==> config.mk <==
export PLATFORM = ihp-sg13g2
export DESIGN_NAME = video_daisy_ctrl_writer
export DESIGN_NICKNAME = d
export VERILOG_FILES = /design/src/rtl/video_daisy_ctrl_writer.sv
export SDC_FILE = /design/constraint.sdc
export NUM_CORES = 1
export LEC_CHECK = 0
export BUFFER_PORTS_ARGS = -buffer_cell sg13g2_buf_2
export CORE_ASPECT_RATIO = 2
export CORE_UTILIZATION = 35
export CTS_CLUSTER_SIZE = 7
export DETAILED_ROUTE_END_ITERATION = 7
export PLACE_DENSITY = 0.59
export SLEW_MARGIN = 0
export SYNTH_ARGS = -nofsm -noshare
export SYNTH_HDL_FRONTEND = slang
export SYNTH_SLANG_ARGS = --single-unit
==> constraint.sdc <==
create_clock -name sys_clk -period 2.53 [get_ports sys_clk]
set_input_delay 0.253 -clock sys_clk [delete_from_list [all_inputs] [get_ports sys_clk]]
set_output_delay 0.253 -clock sys_clk [all_outputs]
set_load 0.05 [all_outputs]
==> src/rtl/video_daisy_ctrl_writer.sv <==
// video_daisy_ctrl_writer: debounced key (plus switch snapshot) triggers one
// Avalon-MM write to each daisy core's control register in index order, with
// a per-write waitrequest timeout that abandons a stuck core.
// Optional feature macro: VIDEO_DAISY_AUTO_UPDATE_EN -- a debounced change of
// the switch vector also starts a sequence.
module video_daisy_ctrl_writer #(
  parameter int NUM_CORES    = 4,
  parameter int ADDR_W       = 1,
  parameter int DATA_W       = 32,
  parameter int DEBOUNCE_CYC = 500000,
  parameter int WAIT_TIMEOUT = 255
) (
  input  logic                 sys_clk,
  input  logic                 sys_rst,
  input  logic                 key_n,
  input  logic [NUM_CORES-1:0] sw,
  output logic [ADDR_W-1:0]    avs_address,
  output logic [DATA_W-1:0]    avs_writedata,
  output logic [NUM_CORES-1:0] avs_write,
  input  logic [NUM_CORES-1:0] avs_waitrequest,
  output logic                 busy,
  output logic                 done,
  output logic [NUM_CORES-1:0] err_timeout
);
  localparam int DB_W  = $clog2(DEBOUNCE_CYC);
  localparam int WT_W  = $clog2(WAIT_TIMEOUT + 1);
  localparam int IDX_W = (NUM_CORES > 1) ? $clog2(NUM_CORES) : 1;

  typedef enum logic [1:0] {IDLE, WRITE, GAP, DONE} state_t;

  state_t               state, state_d;
  logic                 key_s1, key_s2, key_stable;
  logic [DB_W-1:0]      key_cnt;
  logic [NUM_CORES-1:0] sw_s1, sw_s2;
  logic                 key_fire, press;
  logic [NUM_CORES-1:0] snap, cur;
  logic                 pending;
  logic [IDX_W-1:0]     idx;
  logic [WT_W-1:0]      wcnt;
  logic                 last, xfer_end, abandon;

  // two-flop synchronisers; key idles released (1), switches idle 0
  always_ff @(posedge sys_clk) begin
    if (sys_rst) begin
      key_s1 <= 1'b1;
      key_s2 <= 1'b1;
      sw_s1  <= '0;
      sw_s2  <= '0;
    end else begin
      key_s1 <= key_n;
      key_s2 <= key_s1;
      sw_s1  <= sw;
      sw_s2  <= sw_s1;
    end
  end

  // key debounce: level must differ from stable for DEBOUNCE_CYC cycles
  assign key_fire = (key_s2 != key_stable) && (key_cnt == DB_W'(DEBOUNCE_CYC - 1));

  always_ff @(posedge sys_clk) begin
    if (sys_rst) begin
      key_stable <= 1'b1;
      key_cnt    <= '0;
    end else if (key_s2 == key_stable) begin
      key_cnt <= '0;
    end else if (key_fire) begin
      key_stable <= key_s2;
      key_cnt    <= '0;
    end else begin
      key_cnt <= key_cnt + 1'b1;
    end
  end

`ifdef VIDEO_DAISY_AUTO_UPDATE_EN
  logic [NUM_CORES-1:0] sw_stable;
  logic [DB_W-1:0]      sw_cnt;
  logic                 sw_fire;

  assign sw_fire = (sw_s2 != sw_stable) && (sw_cnt == DB_W'(DEBOUNCE_CYC - 1));

  // whole-vector switch debounce; an accepted change counts as a press
  always_ff @(posedge sys_clk) begin
    if (sys_rst) begin
      sw_stable <= '0;
      sw_cnt    <= '0;
    end else if (sw_s2 == sw_stable) begin
      sw_cnt <= '0;
    end else if (sw_fire) begin
      sw_stable <= sw_s2;
      sw_cnt    <= '0;
    end else begin
      sw_cnt <= sw_cnt + 1'b1;
    end
  end

  assign press = (key_fire && key_stable) || sw_fire;
`else
  assign press = key_fire && key_stable;
`endif

  assign last          = (idx == IDX_W'(NUM_CORES - 1));
  assign avs_address   = '0;
  assign avs_writedata = DATA_W'(cur[idx]);

  // next state and bus strobes; a write ends on !waitrequest or on timeout
  always_comb begin
    state_d   = state;
    avs_write = '0;
    busy      = 1'b0;
    done      = 1'b0;
    xfer_end  = 1'b0;
    abandon   = 1'b0;
    case (state)
      IDLE: if (press || pending) state_d = WRITE;
      WRITE: begin
        avs_write = NUM_CORES'(1) << idx;
        busy      = 1'b1;
        if (!avs_waitrequest[idx]) begin
          xfer_end = 1'b1;
        end else if (wcnt == WT_W'(WAIT_TIMEOUT - 1)) begin
          xfer_end = 1'b1;
          abandon  = 1'b1;
        end
        if (xfer_end) state_d = last ? DONE : GAP;
      end
      GAP: begin
        busy    = 1'b1;
        state_d = WRITE;
      end
      DONE: begin
        done    = 1'b1;
        state_d = pending ? WRITE : IDLE;
      end
      default: state_d = IDLE;
    endcase
  end

  // sequence state: snapshot, pending press, core index, stall count, errors
  always_ff @(posedge sys_clk) begin
    if (sys_rst) begin
      state       <= IDLE;
      snap        <= '0;
      cur         <= '0;
      pending     <= 1'b0;
      idx         <= '0;
      wcnt        <= '0;
      err_timeout <= '0;
    end else begin
      state <= state_d;
      if (press) snap <= sw_s2;
      // one-deep pending; a press arriving mid-sequence only refreshes snap
      if (press && state != IDLE)
        pending <= 1'b1;
      else if ((state == IDLE || state == DONE) && state_d == WRITE)
        pending <= 1'b0;
      // cur holds the data for the running sequence so a late press
      // cannot change writedata under a stalled write
      if (state == IDLE && state_d == WRITE)
        cur <= press ? sw_s2 : snap;
      else if (state == DONE && state_d == WRITE)
        cur <= snap;
      if (state == IDLE && press)
        err_timeout <= '0;
      else if (abandon)
        err_timeout[idx] <= 1'b1;
      wcnt <= (state == WRITE && !xfer_end) ? wcnt + 1'b1 : '0;
      if (state == WRITE && xfer_end)
        idx <= last ? '0 : idx + 1'b1;
      else if (state == DONE)
        idx <= '0;
    end
  end
endmodule

### Word-level counts from Yosys, hierarchy flattened

Cells that the tools add are included.

* register bits after elaboration: 55
* input bits: 11
* output and inout bits: 43
* word-level logic and storage cells: 82

* $add $sub $neg: 3
* $lt $le $gt $ge: 2
* eq/ne operators: 9
* shift operators: 1
* muxes and demuxes: 28
* bitwise logic cells: 3
* reduce and logical (&&, ||, !) cells: 23

Operators with widths (number)
* $add A19 B1 Y19 const B: 1
* $eq A19 B19 Y1 const B: 1
* $mux W4: 4
* $mux W1: 15
* $logic_and A1 B1 Y1: 10
* $mux W2: 5
* $add A8 B1 Y8 const B: 1
* $eq A8 B8 Y1 const B: 1
* $pmux W2 S4: 1
* $reduce_bool A2 Y1: 4
* $eq A2 B2 Y1 const B: 3
* $reduce_or A2 Y1: 3
* $bmux W1 S2: 2
* $eq A2 B1 Y1 const B: 2
* $or A4 B4 Y4: 1
* $shl A1 B2 Y4 const A: 1
* $lt A2 B3 Y1 const B: 1
* $reduce_or A3 Y1: 1
* $add A2 B1 Y2 const B: 1
* $demux W1 S2: 1
* $ge A2 B1 Y1 const B: 1
* $logic_not A2 Y1: 1
* $logic_or A1 B1 Y1: 2
* $not A1 Y1: 2
* 4 further kinds: 4

### Depth between registers and ports, before layout

Gate-level depths: netlist of run 1.

* word-level depth: 10
* mapped depth: 6
* mapped depth without buffers: 5

### Worst setup path before layout of run 1

Ideal clock, no wire load.

* path type: reg2reg
* from: register key_cnt[0]
* to: register cur[0]
* setup time: 138 ps
* arrival time: 1212 ps
* setup slack: 1180 ps
* cell stages (with the launch flop): 6
* path buffers: 0
* cells stage by stage: dfrbpq_1 > nand4_1 > nor4_2 > nand4_1 > and2_1 > a221oi_1

* longest elaborated chain between the ends: 9
* elaborated cells between the ends (all ways): 12
* classes of those cells: eq/ne: 2; mux: 4; reduce/logical: 6

RTL lines
* start: declaration: line 33 `logic [DB_W-1:0] key_cnt;`
* start signal: assignment: line 70 `key_cnt <= key_cnt + 1'b1;`
* $eq A19 B19 Y1 *: line 58 `assign key_fire = (key_s2 != key_stable) && (key_cnt == DB_W'(DEBOUNCE_CYC - 1));`
* $logic_and A1 B1 Y1 *: line 58
* $logic_and A1 B1 Y1 *: line 98 `assign press = key_fire && key_stable;`
* $logic_or A1 B1 Y1: line 114 `IDLE: if (press || pending) state_d = WRITE;`
* $mux W2: line 114
* $pmux W2 S4: line 113 `case (state)`
* $eq A2 B1 Y1: line 158, 160
* $logic_and A1 B1 Y1 (on tied branches): line 158, 160
* $mux W4 or $reduce_bool A2 Y1 (tied branches)
* end signal: assignment: line 159 `cur <= press ? sw_s2 : snap;`
* end signal: assignment: line 161 `cur <= snap;`
* end: declaration: line 36 `logic [NUM_CORES-1:0] snap, cur;`

Every way passes the cells marked *; elsewhere a longest branch is shown, timed or not.
A chain may end at the register's enable or synchronous reset.

### Worst setup path in the final report of run 1

* from: register key_cnt[0]
* to: register cur[3]

Same word-level chain as after synthesis.

==> results of run 1 <==
-- area by class of cell --
| class | count | area share, % |
|---|---|---|
| flip-flops and latches | 55 | 47.2 |
| repair buffers | 28 | 4.22 |
| tie cells | 87 | 11.1 |
| clock buffers | 9 | 3.72 |
| inverters | 13 | 1.24 |
| clock inverters | 1 | 0.0953 |
| multi-input cells | 178 | 32.5 |
-- stage by stage --
step	utilization [%]	hold WS, ns	cells	area [um^2]	total power (W)
after floorplan	-	0.246	374	5550	0.00127
final	41.1	0.231	371	5710	0.00172
after global routing	41.1	0.208	371	5710	0.00177
after global placement	39.6	0.249	361	5490	0.00127
after CTS	41.1	0.216	371	5710	0.00173
after detailed placement	39.6	0.249	361	5490	0.00127
-- routing by layer --
metal   vias up  wire length [um]  share of wire [%]
Metal4        0                40               0.55
Metal1     1039                 -                  -
Metal2      790              4210                 58
Metal5        -                 0                  0
Metal3       14              2960                 41
-- worst max-delay path: stages, from the launching register on --
cell             delay, ns
sg13g2_dfrbpq_1       0.22
sg13g2_nand4_1        0.31
sg13g2_nor4_2         0.25
sg13g2_nand4_1        0.38
sg13g2_and2_1         0.20
sg13g2_a221oi_1       0.16
-- state kept, by name, summed over array words and instances (netlist names) --
name and count:
cur 4, err_timeout 4, idx 2, key_cnt 19, key_s1 1, key_s2 1
key_stable 1, pending 1, snap 4, state 2, sw_s1 4, sw_s2 4
wcnt 8
-- path summary, 6_finish.rpt --
path                            startpoint        to  slack, ns  cells after the start
worst min register to register    sw_s1[1]  sw_s2[1]       0.26                      1
worst min-delay path                 sw[1]  sw_s1[1]       0.23                      2
worst max register to register  key_cnt[0]    cur[3]       0.86                      5
worst max-delay path            key_cnt[0]    cur[3]       0.86                      5
-- kinds of logic (layout without fill, tap and decap cells) --
kind of cell    count (synthesis)  in the layout
xor+xnor                       25             25
simple gates                  120            120
other cells                     2             87
buf+inv                        54             51
flops                          55             55
mux                             7              7
compound gates                 26             26
-- report_power, final --
| group | total, W | switching [W] | internal, W |
|---|---|---|---|
| clock network | 0.000456 | 0.000193 | 0.000263 |
| logic | 0.0000786 | 0.0000668 | 0.0000118 |
| registers | 0.00118 | 0.00000198 | 0.00118 |
-- layout by cell type (no fill, tap or decap), types with 4 or more instances in the layout --
cell and count:
sg13g2_tielo 32, sg13g2_nor2b_1 20, sg13g2_inv_1 14, sg13g2_xor2_1 15, sg13g2_a221oi_1 4, sg13g2_o21ai_1 5
sg13g2_buf_8 9, sg13g2_nand2_1 10, sg13g2_nor2_1 35, sg13g2_nor3_1 5, sg13g2_or2_1 6, sg13g2_buf_2 21
sg13g2_dfrbpq_1 55, sg13g2_xnor2_1 10, sg13g2_buf_1 7, sg13g2_nand2b_1 11, sg13g2_nand3_1 10, sg13g2_tiehi 55
sg13g2_nand4_1 7, sg13g2_and2_1 5, sg13g2_mux2_1 5, sg13g2_a21oi_1 16
==> summary by stage, run 1 <==
Final layout
The layout has 898 filler cells. Of the cells placed in the final design, the portion with a size suffix greater than 1 is 8.36%. The final-stage net count is 383.

The area occupied by multi-input gates is 1860 um^2. The storage element area is 2690 um^2. Compared with the post-synthesis result, the final layout area differs by 15.8%.

The number of antenna repair diodes is 0.

Clock tree
After clock tree synthesis, the flow added hold-fix buffers numbering 0. The CTS clock-pin slew for the worst setup and hold paths is 0.03 ns. The clock tree root driver cell is sg13g2_buf_8. The number of resized instances in the post-cts repair step is 0.

The deepest clock path buffer count is 2. The clock reaches the later pin of the worst-skew pair after 0.17 ns. The number of sinks driven by the clock tree is 55. The buffers inserted during post-CTS setup optimization is 0.

In this run, CTS created clock tree buffers numbering 9. TritonCTS built the clock tree. The number of H-tree levels is 3.

Placed design
The routability congestion estimate is 0.527. The half-perimeter wire length after detailed placement is 5760 um. The worst setup slack after placement is 0.845 ns. During placement, the flow inserted port buffers numbering 21.

Routing
The violation count after the first detailed-route iteration is 65. The via count of the routed design is 1,843. The detail-routed via count per cell is 4.97. The first TritonRoute pass finished after 4 iterations. The routed wirelength normalized by instance count is 19.4 um. In the routed design, unresolved DRC markers number 0. Wires add up to 7210 um. The remaining antenna violation count is 0.

STA
The count of final hold-check violations is 0. The number of pins exceeding their max-slew limit in the final report came to 0. The measured slew at the worst slew-check pin is 0.500 ns. Counting I/O delays and the setup requirement, the final critical path takes 1.67 ns.

The setup TNS is 0 ns. The number of max-fanout violations in the final report is 0. The maximum clock skew at final layout is 0.00301 ns. The fmax is 599 MHz.

The final clock period utilization by the worst path is 66.0%. Setup slack closes at 0.860 ns. The count of final setup violators is 0. Setup repair after global routing left no endpoint under its margin. Measured against its own limit, the worst slew margin works out to 80.0%.

Global route
The maximum number of pins on one net before global-route repair is 9. The first-pass GRT wire length is 11,800 um. The busiest layer in global routing is Metal2.

The initial antenna violation count is 0. The number of global-route vias before repair is 1,991. The total congestion overflow is 0. Global routing used 6.23% of the available Metal3 tracks.

For this run, global-route usage on Metal4 was measured as 0%. The Metal2 track demand over resource is 12.0%. The aggregate global-route resource usage is 4.39%.

Synthesis
By count the netlist is led by sg13g2_dfrbpq_1 (55), sg13g2_buf_1 (41), sg13g2_nor2_1 (35). The fraction of the mapped netlist area in compound gates is 5.30%. For this run, the number of Yosys warnings is 1. The count of distinct cell types in the synthesized netlist is 27. The mux cell area share after synthesis is 3.38%. The average size of a mapped cell is 17.1 um^2. The cell with the most instances after synthesis is sg13g2_dfrbpq_1. By area the synthesized netlist is led by sg13g2_dfrbpq_1 (55%), sg13g2_buf_1 (6.0%), sg13g2_nor2_1 (5.1%). The mapped netlist covers 4930 um^2.

After Yosys synthesis, and, or, nand and nor cells account for 21.6% of the synthesized area. After synthesis, the largest area contributor takes up 54.6% of total cell area. The total of flip-flops plus latches after synthesis is 55. The prevailing post-synth register cell is sg13g2_dfrbpq_1. By area, the combinational part of the netlist is dominated by simple AND/OR/NAND/NOR gates.

The cell taking the most area after synthesis is sg13g2_dfrbpq_1. The register area share after synthesis is 54.6%. The post-synthesis xor/xnor area fraction is 7.36%. The synthesized instance count is 289.

Floorplanning
The initial cell density of the core is 35.5%. The number of ports placed on the die boundary is 54. The height of the die is 203 um. The die covers 24,100 um^2. The floorplan core area is 13,900 um^2. For this floorplan the total number of well-tap instances is 0. The row count is 44. The horizontal die dimension is 119 um.

Run status
The run finished with clean final reports.

Critical path
The nature of the critical path startpoint is a register. The endpoint class of the critical path is a register. The maximum fanout along the worst path is 6.

The worst endpoint data arrival time is 1.70 ns. At the worst endpoint, the required time is 2.56 ns. The setup path with the least slack is of type register to register.

Power
In this run the static leakage power is 521 nW. For this design the ratio of total power to cell area is 300 nW/um^2. The maximum vdd drop is 1620 uV.

Worst hold path
The type of the most critical hold path is input pin to register.

Flow run
Across the run, the number of max-cap violations was 0.
(Power assumes the default switching activity.)
==> run 2, diff against run 1 <==
==> constraint.sdc (replaced) <==
create_clock -name sys_clk -period 1.7 [get_ports sys_clk]
set_input_delay 0.17 -clock sys_clk [delete_from_list [all_inputs] [get_ports sys_clk]]
set_output_delay 0.17 -clock sys_clk [all_outputs]
set_load 0.05 [all_outputs]
==> run 2 against run 1 <==
Wire length increased by 0.87%. Clock skew about the same. Sequential power rose by 49%. Non-clock buffer count rose by 2.
==> summary by stage, run 2 (synthesis gave the netlist of run 1 again) <==
Final layout
The final-stage net count was 385 (+0.52%). The fraction of layout instances using a drive strength above 1 is 8.31% (-0.045 points). The register name with the most flops is key_cnt. The number of antenna repair diodes was 0 (unchanged). The area growth from synthesis to layout is 16.1%. The number of flip-flops in the largest register is 19 (unchanged). The largest registers in the layout are key_cnt x19, wcnt x8. In the layout the commonest cells are sg13g2_dfrbpq_1 (55), sg13g2_tiehi (55), sg13g2_nor2_1 (35).

Clock tree
TritonCTS built the clock tree. The clock latency on the worst-skew pair is 0.18 ns (about the same). The number of sinks driven by the clock tree was 55 (unchanged).

The number of buffers created by CTS is 9 (unchanged). The clock tree root driver cell is sg13g2_buf_8. The quantity of hold-fixing buffers added after cts was 0 (unchanged). The deepest clock path buffer count was 2 (unchanged).

The buffers inserted during post-CTS setup optimization came to 0 (unchanged). The number of resized instances in the post-cts repair step came to 0 (unchanged). The CTS clock-pin slew for the worst setup and hold paths is 0.03 ns (about the same). The number of H-tree levels is 3 (unchanged).

Routing
The residual DRC count is 0 (unchanged). The wire length after detailed routing is 7270 um (+0.87%). The remaining antenna violation count came to 0 (unchanged). The detail-routed via count per cell is 4.95 (-0.27%). The routed wirelength normalized by instance count was 19.5 um (+0.33%). The number of iterations in the first detailed-routing pass came to 4 (unchanged). The via count of the routed design is 1,848 (+0.27%). The violation count after the first detailed-route iteration is 72 (+11%).

STA
The setup TNS came to 0 ns (unchanged). The time the worst path needs with I/O delays and setup is 1.43 ns (-0.241 ns). The count of final hold-check violations is 0 (unchanged). The measured slew at the worst slew-check pin was 0.369 ns (-0.132 ns). The maximum clock skew at final layout is 0.00348 ns (+0.000469 ns). Setup repair after global routing left no endpoint under its margin. The number of max-fanout violations in the final report is 0 (unchanged). The relative slew slack was 85.3% (+5.3 points).

The number of pins exceeding their max-slew limit in the final report is 0 (unchanged). The count of final setup violators is 0 (unchanged). The worst hold margin was 0.143 ns (-0.0876 ns). The final clock period utilization by the worst path is 84.1% (+18 points). The minimum setup slack in the final design is 0.270 ns (-0.589 ns).

The fmax is 699 MHz (+17%).

Global route
The layer flagged by global routing as most heavily used is Metal2. The Metal4 global-route usage is 0% (unchanged). The maximum number of pins on one net before global-route repair came to 9 (unchanged). The first-pass GRT wire length is 12,000 um (+1.8%). The Metal3 demand-to-capacity share in global routing was 6.53% (+0.30 points). The aggregate global-route resource usage was 4.53% (+0.13 points). The total congestion overflow is 0 (unchanged). The initial antenna violation count is 0 (unchanged). The number of global-route vias before repair is 1,965 (-1.3%). The Metal2 track demand over resource is 12.2% (+0.23 points).

Floorplanning
The row count is 44 (unchanged). The horizontal die dimension is 119 um (unchanged). The floorplan core area is 13,900 um^2 (unchanged). The height of the die is 203 um (unchanged). The floorplan die area was 24,100 um^2 (unchanged).

The initial cell density of the core came to 35.5% (unchanged). The well-tap cell count came to 0 (unchanged). The number of ports placed on the die boundary is 54 (unchanged).

Critical path
The worst endpoint data arrival time was 1.46 ns (-0.24 ns). The endpoint class of the critical path is a register. The nature of the critical path startpoint is a register. The maximum fanout along the worst path is 6 (unchanged). The endpoint required time on the critical path was 1.73 ns (-0.83 ns). The critical path is of the register to register type.

The depth of the most critical reg-to-reg path is 5 (unchanged). The critical path starts at key_cnt[0]. The origin of the critical flop-to-flop path is key_cnt[0]. Following the worst setup path forward leads to its endpoint at cur[3]. The endpoint of the worst-slack reg-to-reg timing path is cur[3]. The setup slack of the worst register-to-register path is 0.27 ns (-0.59 ns).

Flow run
The count of max-cap constraint violations is 0 (unchanged).

Power
The maximum vdd drop is 2530 uV (+57%). The power density normalized to cell area is 448 nW/um^2 (+49%). The leakage power summed over all cells is 526 nW (+0.88%).

Placed design
The routability congestion estimate is 0.531 (+0.64%). The worst setup slack after placement came to 0.269 ns (-0.577 ns). The port buffer count is 21 (unchanged). The half-perimeter wire length after detailed placement came to 5810 um (+0.84%).

Run status
The flow ran to the end, and the final reports show no timing, DRC or antenna violations.

Worst hold path
The depth of the worst hold-timing path is 2 (unchanged). In this run the worst hold path is classified as input pin to register.
-- run 2: cell types whose count changed in the layout (fill, tap and decap cells not counted) --
cell | before | now
sg13g2_buf_1 | 7 | 9
-- run 2: through the flow --
| stage | std cells | total power, W | utilization (%) | cell area (um^2) |
|---|---|---|---|---|
| floorplan | 374 | 0.00189 | - | 5550 |
| global placement | 363 | 0.00189 | 39.7 | 5510 |
| detailed placement | 363 | 0.00189 | 39.7 | 5510 |
| CTS | 373 | 0.00258 | 41.2 | 5730 |
| global route | 373 | 0.00265 | 41.2 | 5730 |
| finish | 373 | 0.00256 | 41.2 | 5730 |
-- run 2: critical path, cell delays in order, from the launching register on --
cell	delay, ns
sg13g2_dfrbpq_1	0.23
sg13g2_nand4_1	0.17
sg13g2_nor4_2	0.21
sg13g2_nand3_1	0.33
sg13g2_and3_1	0.22
sg13g2_a221oi_1	0.14
-- run 2: routing by layer --
metal / vias up / routed length (um)
Metal4: 0 / 117
Metal1: 1054 / -
Metal3: 25 / 3010
Metal5: - / 0
Metal2: 769 / 4150
-- run 2: power breakdown --
group	switching (W)	internal (W)
clock	0.000297	0.000391
combinational	0.0000997	0.0000176
sequential	0.00000259	0.00175
-- run 2: worst min-delay path by stage --
stage                         from       end  slack [ns]
after detailed placement  sw_s1[1]  sw_s2[1]        0.25
after floorplan           sw_s1[0]  sw_s2[0]        0.25
final                        sw[3]  sw_s1[3]        0.14
after global placement    sw_s1[2]  sw_s2[2]        0.25
after global routing         sw[3]  sw_s1[3]        0.12
after CTS                    sw[2]  sw_s1[2]        0.13
-- run 2: final cells by class --
cell class,instances,area (um^2)
inverters,13,70.8
fillers,881,8160
flip-flops and latches,55,2690
tie cells,87,631
multi-input cells,178,1860
repair buffers,30,256
clock buffers,9,212
clock inverters,1,5.44
==> run 3, diff against run 2 <==
--- a/config.mk
+++ b/config.mk
@@ -10,7 +10,7 @@
 export CORE_UTILIZATION = 35
 export CTS_CLUSTER_SIZE = 7
 export DETAILED_ROUTE_END_ITERATION = 7
-export PLACE_DENSITY = 0.59
+export PLACE_DENSITY = 0.61
 export SLEW_MARGIN = 0
 export SYNTH_ARGS = -nofsm -noshare
 export SYNTH_HDL_FRONTEND = slang
==> constraint.sdc (replaced) <==
create_clock -name sys_clk -period 1.25 [get_ports sys_clk]
set_input_delay 0.125 -clock sys_clk [delete_from_list [all_inputs] [get_ports sys_clk]]
set_output_delay 0.125 -clock sys_clk [all_outputs]
set_load 0.05 [all_outputs]
==> run 3 against run 2 <==
Register-to-register slack lost 0.23 ns. Sequential share of layout area shrank 1.7 points. Clock power grew 47%. Total power grew 39%. Flip-flop and latch count is the same. Final area grew 4.3%. Wire length grew 9.0%. Combinational power grew 38%. Largest cell class unchanged. First-iteration DRC count grew 40%.
==> summary by stage, run 3 (synthesis gave the netlist of run 1 again) <==
Power
The switching share of power is 15.9% (+0.34 points). The fraction of power consumed by sequential logic is 67.0% (-1.6 points). The maximum vdd drop came to 4210 uV (+66%).

The power density normalized to cell area is 597 nW/um^2 (+33%). The fraction of power consumed by the clock network came to 28.4% (+1.5 points). The total chip power is 0.00357 W (+39%). The leakage power summed over all cells is 509 nW (-3.2%). The combinational share of power is 4.5% (about the same).

The total net switching power is 0.000567 W (+42%). The internal power was 0.00300 W (+39%).

STA
The maximum clock skew at final layout is 0.00327 ns (-0.000210 ns). Setup repair after global routing could not meet its margin everywhere. The final clock period utilization by the worst path is 96.9% (+13 points). The worst hold margin came to 0.0960 ns (-0.0470 ns). The time the worst path needs with I/O delays and setup is 1.21 ns (-0.218 ns). The minimum setup slack in the final design is 0.0387 ns (-0.232 ns). The number of pins exceeding their max-slew limit in the final report came to 0 (unchanged). The count of final setup violators is 0 (unchanged). The relative slew slack came to 86.6% (+1.3 points). The fmax is 826 MHz (+18%).

The measured slew at the worst slew-check pin was 0.335 ns (-0.0333 ns). The count of final hold-check violations was 0 (unchanged). The number of max-fanout violations in the final report was 0 (unchanged).

Critical path
The maximum fanout along the worst path is 5 (-1). The worst endpoint data arrival time is 1.27 ns (-0.19 ns). The largest individual stage delay along the critical path comes from the cell sg13g2_dfrbpq_1. The nature of the critical path startpoint is a register. The endpoint required time on the critical path is 1.31 ns (-0.42 ns). The critical path goes through nand4_1, nor4_1, buf_1, nand3_1, xor2_1, nor2_1.

The classification of the worst setup path is register to register. The largest stage delay on the critical path is 0.25 ns (-0.08 ns). STA classifies the critical path endpoint as a register.

Placed design
The worst setup slack after placement came to -0.0312 ns (-0.300 ns). The half-perimeter wire length after detailed placement is 6120 um (+5.4%). The post-placement cell count is 371 (+2.2%).

The routability congestion estimate is 0.594 (+12%). The port buffer count is 21 (unchanged). The placed cell area was 5580 um^2 (+1.3%).

Floorplanning
The initial cell density of the core is 35.5% (unchanged). The row count is 44 (unchanged). The well-tap cell count is 0 (unchanged). The floorplan core area was 13,900 um^2 (unchanged). The number of ports placed on the die boundary is 54 (unchanged).

The height of the die was 203 um (unchanged). The floorplan die area was 24,100 um^2 (unchanged). The horizontal die dimension is 119 um (unchanged).

Global route
The first-pass GRT wire length is 12,200 um (+2.2%). The aggregate global-route resource usage came to 4.70% (+0.17 points). The initial antenna violation count was 0 (unchanged). The number of global-route vias before repair is 1,940 (-1.3%).

The total congestion overflow is 0 (unchanged). The maximum number of pins on one net before global-route repair was 9 (unchanged).

Clock tree
The quantity of hold-fixing buffers added after cts was 0 (unchanged). The number of H-tree levels is 3 (unchanged). The root buffer cell chosen for the clock tree is sg13g2_buf_8. The number of buffers created by CTS was 9 (unchanged). The CTS clock-pin slew for the worst setup and hold paths came to 0.03 ns (about the same). The clock latency on the worst-skew pair is 0.18 ns (about the same).

TritonCTS built the clock tree. The deepest clock path buffer count is 2 (unchanged). The number of sinks driven by the clock tree is 55 (unchanged).

Worst hold path
The min-delay analysis places its worst path in the category input pin to register.

Routing
The remaining antenna violation count came to 0 (unchanged). The detail-routed via count per cell is 4.91 (-0.91%). The violation count after the first detailed-route iteration is 101 (+40%). The wire length after detailed routing is 7930 um (+9.0%). The residual DRC count was 0 (unchanged). The number of iterations in the first detailed-routing pass is 4 (unchanged). The routed wirelength normalized by instance count is 19.9 um (+2.2%).

The via count of the routed design is 1,954 (+5.7%).

Flow run
The count of max-cap constraint violations is 0 (unchanged).

Final layout
The number of flip-flops in the largest register is 19 (unchanged). Leaving out fill and tap cells, the most frequent cell in the layout is sg13g2_tiehi. The filler-free cell count of the finished design is 398 (+6.7%). The design area came to 5970 um^2 (+4.3%).

The number of antenna repair diodes came to 0 (unchanged). The area growth from synthesis to layout is 21.0%. In the layout the commonest cells are sg13g2_tiehi (55), sg13g2_dfrbpq_1 (49), sg13g2_nor2_1 (35).

The register name with the most flops is key_cnt. The final-stage net count is 404 (+4.9%). The fraction of layout instances using a drive strength above 1 is 12.8% (+4.5 points). The largest registers in the layout are key_cnt x19, wcnt x8.

Run status
The run finished with clean final reports.
run 3: changes by cell type in the layout (fill, tap and decap cells not counted), moves of 2 or more:
cell and delta:
sg13g2_nor3_1 -2, sg13g2_dfrbpq_1 -6, sg13g2_buf_2 +6, sg13g2_dfrbpq_2 +6, sg13g2_buf_1 +18, sg13g2_nor3_2 +2
run 3: worst paths after layout:
path                from     endpoint  slack (ns)  cells past startpoint
min                sw[3]     sw_s1[3]         0.1                      2
max reg2reg  key_cnt[10]  key_cnt[17]        0.04                      6
min reg2reg     sw_s1[3]     sw_s2[3]        0.26                      1
max          key_cnt[10]  key_cnt[17]        0.04                      6
run 3: what timing repair did:
item                       CTS  global route
setup endpoints to repair    1            29
gates resized for setup      2            13
pin swaps                    0             6
setup buffers                0            11
run 3: cell type report:
| type | instances | area, um^2 |
|---|---|---|
| timing repair buffer | 49 | 412 |
| tie | 87 | 631 |
| clock inverter | 1 | 5.44 |
| clock buffer | 15 | 256 |
| sequential | 55 | 2710 |
| inverter | 13 | 70.8 |
| fill | 886 | 7920 |
| multi-input combinational | 178 | 1890 |
run 3: through the flow:
stage / utilization (%) / TNS [ns]
3_5_place_dp: 40.2 / -0.0312
6_report: 43.0 / 0
5_1_grt: 43.0 / -0.117
2_1_floorplan: - / -0.278
4_1_cts: 42.1 / 0
3_3_place_gp: 40.2 / 0
run 3: routing by layer:
layer   wire length, um  vias to the layer above  track usage (%)
Metal1                -                     1091                -
Metal3             3040                       19             6.33
Metal2             4790                      844             13.2
Metal5                0                        -                0
Metal4              103                        0                0
run 3: worst max-delay path, delay by kind of cell, from the launching register on:
family                 cells  cell delay [ns]
AND/OR/NAND/NOR            4             0.59
flip-flops                 1             0.25
buffers and inverters      1             0.15
XOR/XNOR                   1             0.11
run 3: power by group through the flow:
stage / Combinational (W) / Clock, W / Sequential [W]
floorplan: 0.000155 / 0 / 0.00241
global placement: 0.000153 / 0 / 0.00241
detailed placement: 0.000154 / 0 / 0.00241
CTS: 0.000154 / 0.00105 / 0.00239
global route: 0.000175 / 0.00111 / 0.00239
finish: 0.000162 / 0.00101 / 0.00239
